**config.mk**
```make
export PLATFORM = asap7
export DESIGN_NAME = divisor_sequencial_flat
export DESIGN_NICKNAME = d
export VERILOG_FILES = /design/src/rtl/divisor_sequencial_if.sv /design/src/rtl/divisor_sequencial.sv /design/src/flat_wrapper.sv
export SDC_FILE = /design/constraint.sdc
export NUM_CORES = 1
export LEC_CHECK = 0
export BUFFER_PORTS_ARGS = -buffer_cell BUFx4_ASAP7_75t_R
export CORE_MARGIN = 1
export CORE_UTILIZATION = 35
export CORNER = WC
export CTS_CLUSTER_DIAMETER = 50
export CTS_CLUSTER_SIZE = 10
export DETAILED_ROUTE_END_ITERATION = 12
export PLACE_DENSITY_LB_ADDON = 0.05
export RECOVER_POWER = 100
export SLEW_MARGIN = 30
export SYNTH_ARGS = -nofsm -noshare
export SYNTH_HDL_FRONTEND = slang
export SYNTH_SLANG_ARGS = --single-unit
```
**constraint.sdc**
```tcl
# times in ps, capacitances in fF
create_clock -name Clk -period 800 [get_ports Clk]
set_input_delay 160 -clock Clk [delete_from_list [all_inputs] [get_ports Clk]]
set_output_delay 160 -clock Clk [all_outputs]
set_load 3 [all_outputs]
```
**src/rtl/divisor_sequencial_if.sv**
```systemverilog
// divisor_sequencial_if
//   Handshake and data bundle for the sequential restoring divider.
//   master : requester side (drives St and operands, observes results)
//   slave  : divider side   (samples St and operands, drives results)
//   Signals:
//     St        start request, level-sampled while the divider is idle
//     Dividendo 2N-bit unsigned dividend
//     Divisor   N-bit unsigned divisor
//     Done      one-cycle pulse, result/Ovf valid
//     Idle      divider ready to accept St
//     Quociente N-bit quotient
//     Resto     N-bit remainder
//     Ovf       overflow / divide-by-zero flag
interface divisor_sequencial_if #(
  parameter int N = 16
);
  logic           St;
  logic [2*N-1:0] Dividendo;
  logic [N-1:0]   Divisor;
  logic           Done;
  logic           Idle;
  logic [N-1:0]   Quociente;
  logic [N-1:0]   Resto;
  logic           Ovf;

  modport master (
    output St, Dividendo, Divisor,
    input  Done, Idle, Quociente, Resto, Ovf
  );

  modport slave (
    input  St, Dividendo, Divisor,
    output Done, Idle, Quociente, Resto, Ovf
  );
endinterface

```
**src/rtl/divisor_sequencial.sv**
```systemverilog
// divisor_sequencial
//   Sequential restoring divider: 2N-bit unsigned dividend / N-bit unsigned
//   divisor -> N-bit quotient and N-bit remainder, one quotient bit per clock.
//   Overflow (quotient would not fit in N bits) and divide-by-zero are caught
//   in a single check cycle before any iteration is spent.
//   Ports:
//     Clk  system clock, all state changes on the rising edge
//     Rst  synchronous active-high reset, highest priority
//     bus  divisor_sequencial_if.slave (St/Done/Idle handshake, operands,
//          registered Quociente/Resto/Ovf)
module divisor_sequencial #(
  parameter int N = 16
) (
  input logic                 Clk,
  input logic                 Rst,
  divisor_sequencial_if.slave bus
);

  localparam int CW = (N > 1) ? $clog2(N) : 1;
  localparam logic [CW-1:0] CNT_LAST = CW'(N - 1);

  typedef enum logic [1:0] {
    IDLE  = 2'd0,
    CHECK = 2'd1,
    ITER  = 2'd2,
    DONE  = 2'd3
  } state_t;

  state_t        state;
  state_t        state_next;
  logic [2*N:0]  acc;
  logic [2*N:0]  acc_shift;
  logic [2*N:0]  acc_step;
  logic [N:0]    acc_hi_sub;
  logic [N-1:0]  dreg;
  logic [CW-1:0] cnt;
  logic          check_ovf;
  logic          last_iter;

  // Early-termination test: the quotient only fits in N bits when the upper
  // half of the dividend is strictly below the divisor.
  always_comb begin
    check_ovf = (dreg == {N{1'b0}}) || (acc[2*N-1:N] >= dreg);
    last_iter = (cnt == CNT_LAST);
  end

  // One restoring step. The partial remainder is compared on N+1 bits so the
  // bit shifted out of the N-bit window still takes part in the comparison.
  always_comb begin
    acc_shift  = acc << 1;
    acc_hi_sub = acc_shift[2*N:N] - {1'b0, dreg};
    if (acc_shift[2*N:N] >= {1'b0, dreg}) begin
      acc_step = {acc_hi_sub, acc_shift[N-1:1], 1'b1};
    end else begin
      acc_step = acc_shift;
    end
  end

  // FSM state register.
  always_ff @(posedge Clk) begin
    if (Rst) begin
      state <= IDLE;
    end else begin
      state <= state_next;
    end
  end

  // FSM next-state logic.
  always_comb begin
    state_next = state;
    case (state)
      IDLE: begin
        if (bus.St) begin
          state_next = CHECK;
        end else begin
          state_next = IDLE;
        end
      end
      CHECK: begin
        if (check_ovf) begin
          state_next = DONE;
        end else begin
          state_next = ITER;
        end
      end
      ITER: begin
        if (last_iter) begin
          state_next = DONE;
        end else begin
          state_next = ITER;
        end
      end
      DONE:    state_next = IDLE;
      default: state_next = IDLE;
    endcase
  end

  // FSM outputs: pure decodes of the state register.
  always_comb begin
    bus.Idle = (state == IDLE);
    bus.Done = (state == DONE);
  end

  // Datapath: operand latch, iteration, result registers.
  always_ff @(posedge Clk) begin
    if (Rst) begin
      acc           <= {(2*N+1){1'b0}};
      dreg          <= {N{1'b0}};
      cnt           <= {CW{1'b0}};
      bus.Quociente <= {N{1'b0}};
      bus.Resto     <= {N{1'b0}};
      bus.Ovf       <= 1'b0;
    end else begin
      case (state)
        IDLE: begin
          if (bus.St) begin
            acc     <= {1'b0, bus.Dividendo};
            dreg    <= bus.Divisor;
            bus.Ovf <= 1'b0;
          end
        end
        CHECK: begin
          // On overflow the previous quotient/remainder are kept on purpose.
          if (check_ovf) begin
            bus.Ovf <= 1'b1;
          end else begin
            cnt <= {CW{1'b0}};
          end
        end
        ITER: begin
          acc <= acc_step;
          cnt <= cnt + CW'(1);
          if (last_iter) begin
            bus.Quociente <= acc_step[N-1:0];
            bus.Resto     <= acc_step[2*N-1:N];
          end
        end
        default: begin
          cnt <= cnt;
        end
      endcase
    end
  end

endmodule
```
**src/flat_wrapper.sv**
```systemverilog
// flat-port wrapper written by rule: the top's interface ports become plain ports
module divisor_sequencial_flat 
#(
  parameter int N = 16
)
  (Clk, Rst, bus_St, bus_Dividendo, bus_Divisor, bus_Done, bus_Idle, bus_Quociente, bus_Resto, bus_Ovf);
  divisor_sequencial_if #(.N(N)) bus_i ();
  input logic Clk;
  input logic Rst;
  input wire logic [$bits(bus_i.St)-1:0] bus_St;
  input wire logic [$bits(bus_i.Dividendo)-1:0] bus_Dividendo;
  input wire logic [$bits(bus_i.Divisor)-1:0] bus_Divisor;
  output wire logic [$bits(bus_i.Done)-1:0] bus_Done;
  output wire logic [$bits(bus_i.Idle)-1:0] bus_Idle;
  output wire logic [$bits(bus_i.Quociente)-1:0] bus_Quociente;
  output wire logic [$bits(bus_i.Resto)-1:0] bus_Resto;
  output wire logic [$bits(bus_i.Ovf)-1:0] bus_Ovf;
  assign bus_i.St = bus_St;
  assign bus_i.Dividendo = bus_Dividendo;
  assign bus_i.Divisor = bus_Divisor;
  assign bus_Done = bus_i.Done;
  assign bus_Idle = bus_i.Idle;
  assign bus_Quociente = bus_i.Quociente;
  assign bus_Resto = bus_i.Resto;
  assign bus_Ovf = bus_i.Ovf;
  divisor_sequencial #(.N(N)) u_core (.Clk(Clk), .Rst(Rst), .bus(bus_i));
endmodule
```
* After elaboration in Yosys (flattened, before gate mapping)
Index checks and enable logic that the tools add are counted.
** Storage, ports and cells
- Register bits after elaboration :: 87
- Output and inout port bits :: 35
- Bits of input ports :: 51
- Word-level logic and storage cells :: 41
** Cells by class
- Reductions and logical operators :: 11
- Equality and inequality tests :: 7
- Mux-type cells :: 12
- $lt $le $gt $ge :: 2
- Add/subtract/negate cells :: 2
** Operator list (count)
- $mux 32 :: 2
- $pmux 32 s2 :: 1
- $ge 17x16->1 :: 1
- $ge 16x16->1 :: 1
- $logic_not 16->1 :: 1
- $sub 16x16->16 :: 1
- $pmux 2 s4 :: 1
- $pmux 4 s2 :: 1
- $reduce_and 2->1 :: 4
- $reduce_bool 2->1 :: 3
- $mux 1 :: 5
- $add 4x1->4 const B :: 1
- $eq 2x2->1 const B :: 2
- $eq 4x4->1 const B :: 1
- $mux 4 :: 1
- $ne 2x2->1 const B :: 2
- $reduce_and 3->1 :: 1
- $eq 2x1->1 const B :: 1
- $logic_not 2->1 :: 1
- $ne 2x1->1 const B :: 1
- $pmux 1 s2 :: 1
- $logic_or 1x1->1 :: 1

* Depth between registers and ports, before layout
Gate-level depths: netlist of the first run.
- Depth in word-level cells :: 4
- Mapped depth :: 12
- Depth with buffers taken out :: 11

* Least setup slack after synthesis of the first run
No wires, ideal clock.
- Kind :: register to register
- Start point :: register u_core.acc[16]
- End point :: register u_core.acc[30]
- Buffers on the path :: 1
- Setup slack :: 204.4 ps
- Library setup time :: 28.8 ps
- Cell stages (with the launch flop) :: 10
- Arrival time :: 566.9 ps
- Required time :: 771.2 ps
- Path through :: DFFHQNx1 -> OA211x2 -> AO221x1 -> OA211x2 -> OR3x2 -> AO31x2 -> NAND2x1 -> BUFx6f -> AND4x1 -> OA31x2
** On the way
- Longest elaborated chain between the ends :: 3
- Elaborated cells between the ends (all ways) :: 4
- Those cells by class :: add/sub (1); order compare (1); mux (2)
** RTL lines
- from (decl) :: line divisor_sequencial.sv:31 : logic [2*N:0] acc;
- from (signal assigned) :: line divisor_sequencial.sv:107 : acc <= {(2*N+1){1'b0}};
- from (signal assigned) :: line divisor_sequencial.sv:117 : acc <= {1'b0, bus.Dividendo};
- from (signal assigned) :: line divisor_sequencial.sv:131 : acc <= acc_step;
- $sub 16x16->16 or $ge 17x16->1 (tied branches) :: line divisor_sequencial.sv:51, divisor_sequencial.sv:52
- $mux 32 (*) :: line divisor_sequencial.sv:52 : if (acc_shift[2*N:N] >= {1'b0, dreg}) begin
- $pmux 32 s2 (*) :: line divisor_sequencial.sv:114 : case (state)
Every way passes the cells marked *; elsewhere a longest branch is shown, timed or not.
A chain may end at the register's enable or synchronous reset.

* Worst setup path after layout of the first run
Ends and elaborated chain as after synthesis.

==> run_results.csv, run 1 <==
group,metric,value,unit
run_status,status,"finished, final reports clean",
setup_path,startpoint_type,"register",
setup_path,cp_max_fo,12,
pwr,clockPowerShare,0.192,
min_path,hold_class,"reg -> reg",
timing,rsz0062_at_grt,"no",
pwr,comb_power_share,0.468,
logic_synthesis,ys_async_sr_fraction,0,
floorplan,start_util,0.3596,
routing,wl_m3,1.060,mm
global_route,grt_pass1_vias,5767,
logic_synthesis,synth_cell_type_count,46,
global_route,grt_pass1_wl,3.174,mm
place,gp_congestion,0.5649,
logic_synthesis,ys_seq_elements,87,
floorplan,io_pins,86,
logic_synthesis,synthCells,690,
cells_and_area,fin_util,0.3940,
logic_synthesis,syn_area,86.68,sq um
setup_path,cp-end-kind,"register",
routing,via_count,6222,
timing,fin_crit_sh,0.8711,
timing,finalHoldViolCount,0,
floorplan,core,241.0,sq um
cells_and_area,layout_common_cells,"BUFx4 (94), DFFHQNx1 (87), OA211x2 (78), INVx1 (69), NAND2x1 (54)",
cells_and_area,nets,761,
pwr,p_leak,1165,nW
clock_network,ctsHoldBuffers,0,
clock_network,cts_sinks,87,
global_route,grt.total_usage,0.07921,
timing,holdWs,86.28,ps
pwr,swShare,0.3769,
timing,max_freq,1.435,GHz
routing,drt_iter0_markers,146,
clock_network,max-clock-path-buffers,2,
routing,wl,2.113,mm
routing,drc,0,
timing,finClkSkew,8.902,ps
pwr,power,0.0003746,W
pwr,vdd_drop_max,1026,uV
global_route,gr-total-overflow,0,
pwr,pwr-share-seq,0.340,
cells_and_area,diodes,0,
floorplan,die_area,314.6,sq um
place,io_buffers,85,
routing,ant_nets,0,
clock_network,clk_latency,100,ps
pwr,internal-power,0.0002322,W
clock_network,cts_tree,"done",
clock_network,cts_buffers,9,
routing,post_drt_wl_per_cell,2.552,um
logic_synthesis,ys_warn_count,1,
pwr,p_sw,0.0001412,W
cells_and_area,drive_gt1_frac,0.4314,
routing,m2_length,896,um
timing,slew_headroom,0.2893,
timing,max_slew.worst_pin.slew,227.4,ps
timing,setup_violations,0,
routing,viasPerCell,7.514,
place,hpwl,1.546,mm
setup_path,required,877,ps
clock_network,post_cts_resized,0,
timing,slew_violations,0,
timing,period_needed,696.9,ps
clock_network,post-cts-setup-buffer-count,0,
logic_synthesis,synthFlopType,"DFFHQNx1",
clock_network,htreeDepth,3,
floorplan,die_y,17.74,um
logic_synthesis,synth_area_per_cell,0.1256,sq um
floorplan,rows,57,
routing,wl_m4,105,um
pwr,power.density,3946,mW/mm^2
global_route,grt_max_degree,52,
floorplan,die_w,17.74,um
logic_synthesis,syn_nets,742,
routing,dr.pass1.iters,4,
logic_synthesis,ys_seq_area_frac,0.2927,
setup_path,cp.arrival,774,ps
cells_and_area,syn2layout_area_growth,9.538,%
clock_network,cts-root-buf,"BUFx4",
run,drv_cap,0,
cells_and_area,final_common_cell,"BUFx4",
timing,tns,0,ps
setup_path,crit_type,"reg -> reg",
clock_network,cts.clk_slew.worst_paths,49,ps
synth_stat cells (all sizes together) (5+ instances only):
library cell  number  share of area
DFFHQN            87           0.29
BUF               84          0.077
OA211             78           0.10
INV               72          0.037
NAND2             54          0.054
AO21              46          0.046
XNOR2             36          0.067
OR3               32          0.032
OA21              28          0.033
AND2              23          0.023
AOI211            23          0.046
OAI21             18          0.024
AND3              16          0.016
NOR2              13          0.013
MAJ               10          0.015
AOI21              9          0.012
AND4               6         0.0071
AO22               6         0.0094
NAND3              6          0.011
OR2                6         0.0061
OA31               5          0.013
OR4                5         0.0061
logic make-up (layout without fill, tap and decap cells):
group / count (synthesis) / after routing / synth area share
AO/OA/AOI/OAI: 231 / 231 / 0.3253
AND/OR/NAND/NOR: 166 / 166 / 0.1780
buffers and inverters: 156 / 180 / 0.1139
flip-flops: 87 / 87 / 0.2927
XOR/XNOR: 39 / 39 / 0.07267
adder cells (fa/ha/maj): 11 / 11 / 0.01749
metrics by stage:
step           cells  area, sq um  setup slack, ps
6_report         828        94.95            103.1
5_1_grt          828        94.95            91.49
4_1_cts          828        95.12            110.8
3_5_place_dp     812        92.73            121.4
3_3_place_gp     810        92.48            134.4
2_1_floorplan    690        86.68            204.4
metal layers:
layer | track usage | part of all wire
M7 | 0 | 0
M6 | 0 | 0
M5 | 0.01735 | 0.024
M4 | 0.01765 | 0.050
M3 | 0.1674 | 0.50
M2 | 0.1802 | 0.42
flip-flops by register name (all words and copies together), names as in the netlist:
name / count
u_core.bus.Ovf: 1
u_core.dreg: 16
u_core.acc: 32
u_core.state: 2
u_core.cnt: 4
u_core.bus.Resto: 16
u_core.bus.Quociente: 16
worst paths after layout:
kind	start	end	slack, ps	cells past startpoint
hold reg to reg	u_core.bus.Resto[1]$_SDFFE_PP0P_	u_core.bus.Resto[1]$_SDFFE_PP0P_	86	1
setup reg to reg	u_core.acc[16]$_SDFFE_PP0P_	u_core.acc[30]$_SDFFE_PP0P_	103	8
setup / recovery	u_core.acc[16]$_SDFFE_PP0P_	u_core.acc[30]$_SDFFE_PP0P_	103	8
hold / removal	u_core.bus.Resto[1]$_SDFFE_PP0P_	u_core.bus.Resto[1]$_SDFFE_PP0P_	86	1
critical path, stage by stage, from the launching register on:
cell	delay, ps
DFFHQNx1	130
OA211x2	85
AO221x1	67
OA211x2	69
OR3x2	62
AO31x2	53
NAND2x1	90
AND4x1	70
OA31x2	43
area by class of cell:
class / count / area, sq um
fill: 1195 / 146.1
multi-input combinational: 447 / 51.44
sequential: 87 / 25.37
timing repair buffer: 92 / 9.200
tap: 114 / 3.324
inverter: 72 / 3.222
clock buffer: 11 / 1.429
clock inverter: 5 / 0.9623
power groups by stage:
stage               logic [W]  registers [W]  clock network, W
floorplan            0.000160       0.000127                 0
finish               0.000175       0.000128         0.0000718
CTS                  0.000176       0.000127         0.0000727
global route         0.000183       0.000128         0.0000760
detailed placement   0.000176       0.000132                 0
global placement     0.000176       0.000132                 0
Power figures use the tool's default switching activity.
==> run 2, diff against run 1 <==
--- a/config.mk
+++ b/config.mk
@@ -6,8 +6,11 @@
 export NUM_CORES = 1
 export LEC_CHECK = 0
 export BUFFER_PORTS_ARGS = -buffer_cell BUFx4_ASAP7_75t_R
+export CELL_PAD_IN_SITES_DETAIL_PLACEMENT = 1
+export CELL_PAD_IN_SITES_GLOBAL_PLACEMENT = 1
+export CORE_ASPECT_RATIO = 1.2
 export CORE_MARGIN = 1
-export CORE_UTILIZATION = 35
+export CORE_UTILIZATION = 47
 export CORNER = WC
 export CTS_CLUSTER_DIAMETER = 50
 export CTS_CLUSTER_SIZE = 10
==> run_results.csv, run 2 (synthesis gave the netlist of run 1 again) <==
group,metric,value,unit
run_status,status,"finished, final reports clean",
setup_path,slowest_delay,129,ps
setup_path,critPathTopFamily,"compound AO/OA/AOI/OAI gates",
cells_and_area,final-seq-area,25.37,sq um
cells_and_area,nets,763,
timing,max_slew.worst_pin.slew,182.8,ps
place,placed_area,92.45,sq um
cells_and_area,n_fill_cell,1232,
clock_network,cts_buffers,9,
routing,via_count,6255,
clock_network,max-clock-path-buffers,2,
clock_network,htreeDepth,3,
routing,wl,2.012,mm
global_route,grt.total_usage,0.1011,
min_path,hold_class,"reg -> reg",
setup_path,cp.arrival,760,ps
cells_and_area,fin_util,0.5268,
min_path,worstHoldEndpoint,"u_core.bus.Resto[13]$_SDFFE_PP0P_",
routing,ant_nets,0,
cells_and_area,layout_common_cells,"BUFx4 (94), DFFHQNx1 (87), OA211x2 (78), INVx1 (69), NAND2x1 (54)",
floorplan,die_w,14.40,um
clock_network,clk_latency,99,ps
clock_network,cts_tree,"done",
clock_network,cts-root-buf,"BUFx4",
global_route,grt_pass1_vias,6090,
clock_network,post-cts-setup-buffer-count,0,
floorplan,rows,54,
pwr,power.density,3933,mW/mm^2
floorplan,start_util,0.4808,
cells_and_area,layoutNonFillerInstCount,824,
timing,period_needed,682.5,ps
global_route,gr-total-overflow,0,
floorplan,die_y,16.88,um
timing,slew_violations,0,
timing,fin_crit_sh,0.8531,
cells_and_area,syn2layout_area_growth,9.588,%
floorplan,core,180.3,sq um
clock_network,post_cts_resized,0,
setup_path,timing.reg2reg.setup_slack,117,ps
routing,dr.pass1.iters,4,
min_path,hold_depth,1,
setup_path,cp_common_cell,"OA211x2",
timing,tns,0,ps
floorplan,io_pins,86,
place,io_buffers,85,
pwr,p_leak,1169,nW
setup_path,cp_max_fo,12,
timing,finClkSkew,8.167,ps
setup_path,cp_slowest_cell,"DFFHQNx1",
timing,slew_headroom,0.4287,
timing,holdWs,87.77,ps
setup_path,crit_chain,"OA211x2 > AO221x1 > OA211x2 > OR3x2 > AO31x2 > NAND2x1 > AND4x1 > OA31x2",
place,hpwl,1.502,mm
floorplan,die_area,242.9,sq um
place,gp_congestion,0.5706,
clock_network,cts_sinks,87,
cells_and_area,multi_input_area,51.44,sq um
setup_path,cp-end-kind,"register",
min_path,hp-start,"u_core.bus.Resto[13]$_SDFFE_PP0P_",
cells_and_area,top_register,"u_core.acc",
routing,viasPerCell,7.591,
setup_path,worstReg2RegEnd,"u_core.acc[30]$_SDFFE_PP0P_",
setup_path,startpoint_type,"register",
routing,drc,0,
timing,rsz0062_at_grt,"no",
setup_path,path_buf_inv,0,
run,drv_cap,0,
global_route,grt_pass1_wl,3.153,mm
global_route,grt_max_degree,52,
routing,post_drt_wl_per_cell,2.442,um
timing,finalHoldViolCount,0,
clock_network,cts.clk_slew.worst_paths,47,ps
cells_and_area,largest_reg_flops,32,
cells_and_area,final_common_cell,"BUFx4",
cells_and_area,drive_gt1_frac,0.4330,
clock_network,ctsHoldBuffers,0,
timing,max_freq,1.465,GHz
setup_path,crit_type,"reg -> reg",
cells_and_area,fin_area,94.99,sq um
routing,drt_iter0_markers,149,
setup_path,r2r-start,"u_core.acc[16]$_SDFFE_PP0P_",
setup_path,reg2regPathDepth,8,
timing,setup_violations,0,
cells_and_area,diodes,0,
pwr,vdd_drop_max,1020,uV
setup_path,required,878,ps
place,dpl.cell_count,806,
==> run 2: how the worst max path moves through the flow <==
stage	slack (ps)	cells after the start	endpoint	from
finish	117	8	u_core.acc[30]$_SDFFE_PP0P_	u_core.acc[16]$_SDFFE_PP0P_
global route	98	8	u_core.acc[30]$_SDFFE_PP0P_	u_core.acc[16]$_SDFFE_PP0P_
CTS	119	8	u_core.acc[30]$_SDFFE_PP0P_	u_core.acc[16]$_SDFFE_PP0P_
detailed placement	126	8	u_core.acc[30]$_SDFFE_PP0P_	u_core.acc[16]$_SDFFE_PP0P_
global placement	138	8	u_core.acc[30]$_SDFFE_PP0P_	u_core.acc[16]$_SDFFE_PP0P_
floorplan	204	9	u_core.acc[30]$_SDFFE_PP0P_	u_core.acc[16]$_SDFFE_PP0P_
==> run 2: through the flow <==
step	total power (W)	worst slack (ps)
after floorplan	0.0002873	204.4
after global placement	0.0003035	138.0
after detailed placement	0.0003052	126.1
after CTS	0.0003743	118.6
after global routing	0.0003856	98.22
final	0.0003736	117.5
==> run 2: cell type report <==
type                            instances  area share
Tap cell                              108     0.03315
Inverter                               72     0.03392
Clock buffer                           11     0.01550
Multi-Input combinational cell        447      0.5415
Timing Repair Buffer                   94     0.09870
Sequential cell                        87      0.2671
Clock inverter                          5     0.01013
==> run 2: report_power, final <==
part	switching [W]	leakage, nW	internal [W]
Clock	0.0000405	35.8	0.0000311
Sequential	0.0000142	234	0.000114
Combinational	0.0000847	899	0.0000880
Total	0.000139	1170	0.000233
==> run 2: metal layers <==
layer,GRT usage,up-vias,wire length [um]
M1,-,2423,-
M2,0.2234,3508,805
M3,0.2174,263,1034
M4,0.01743,61,112
M5,0.02997,0,60
M6,0,0,0
M7,0,-,0
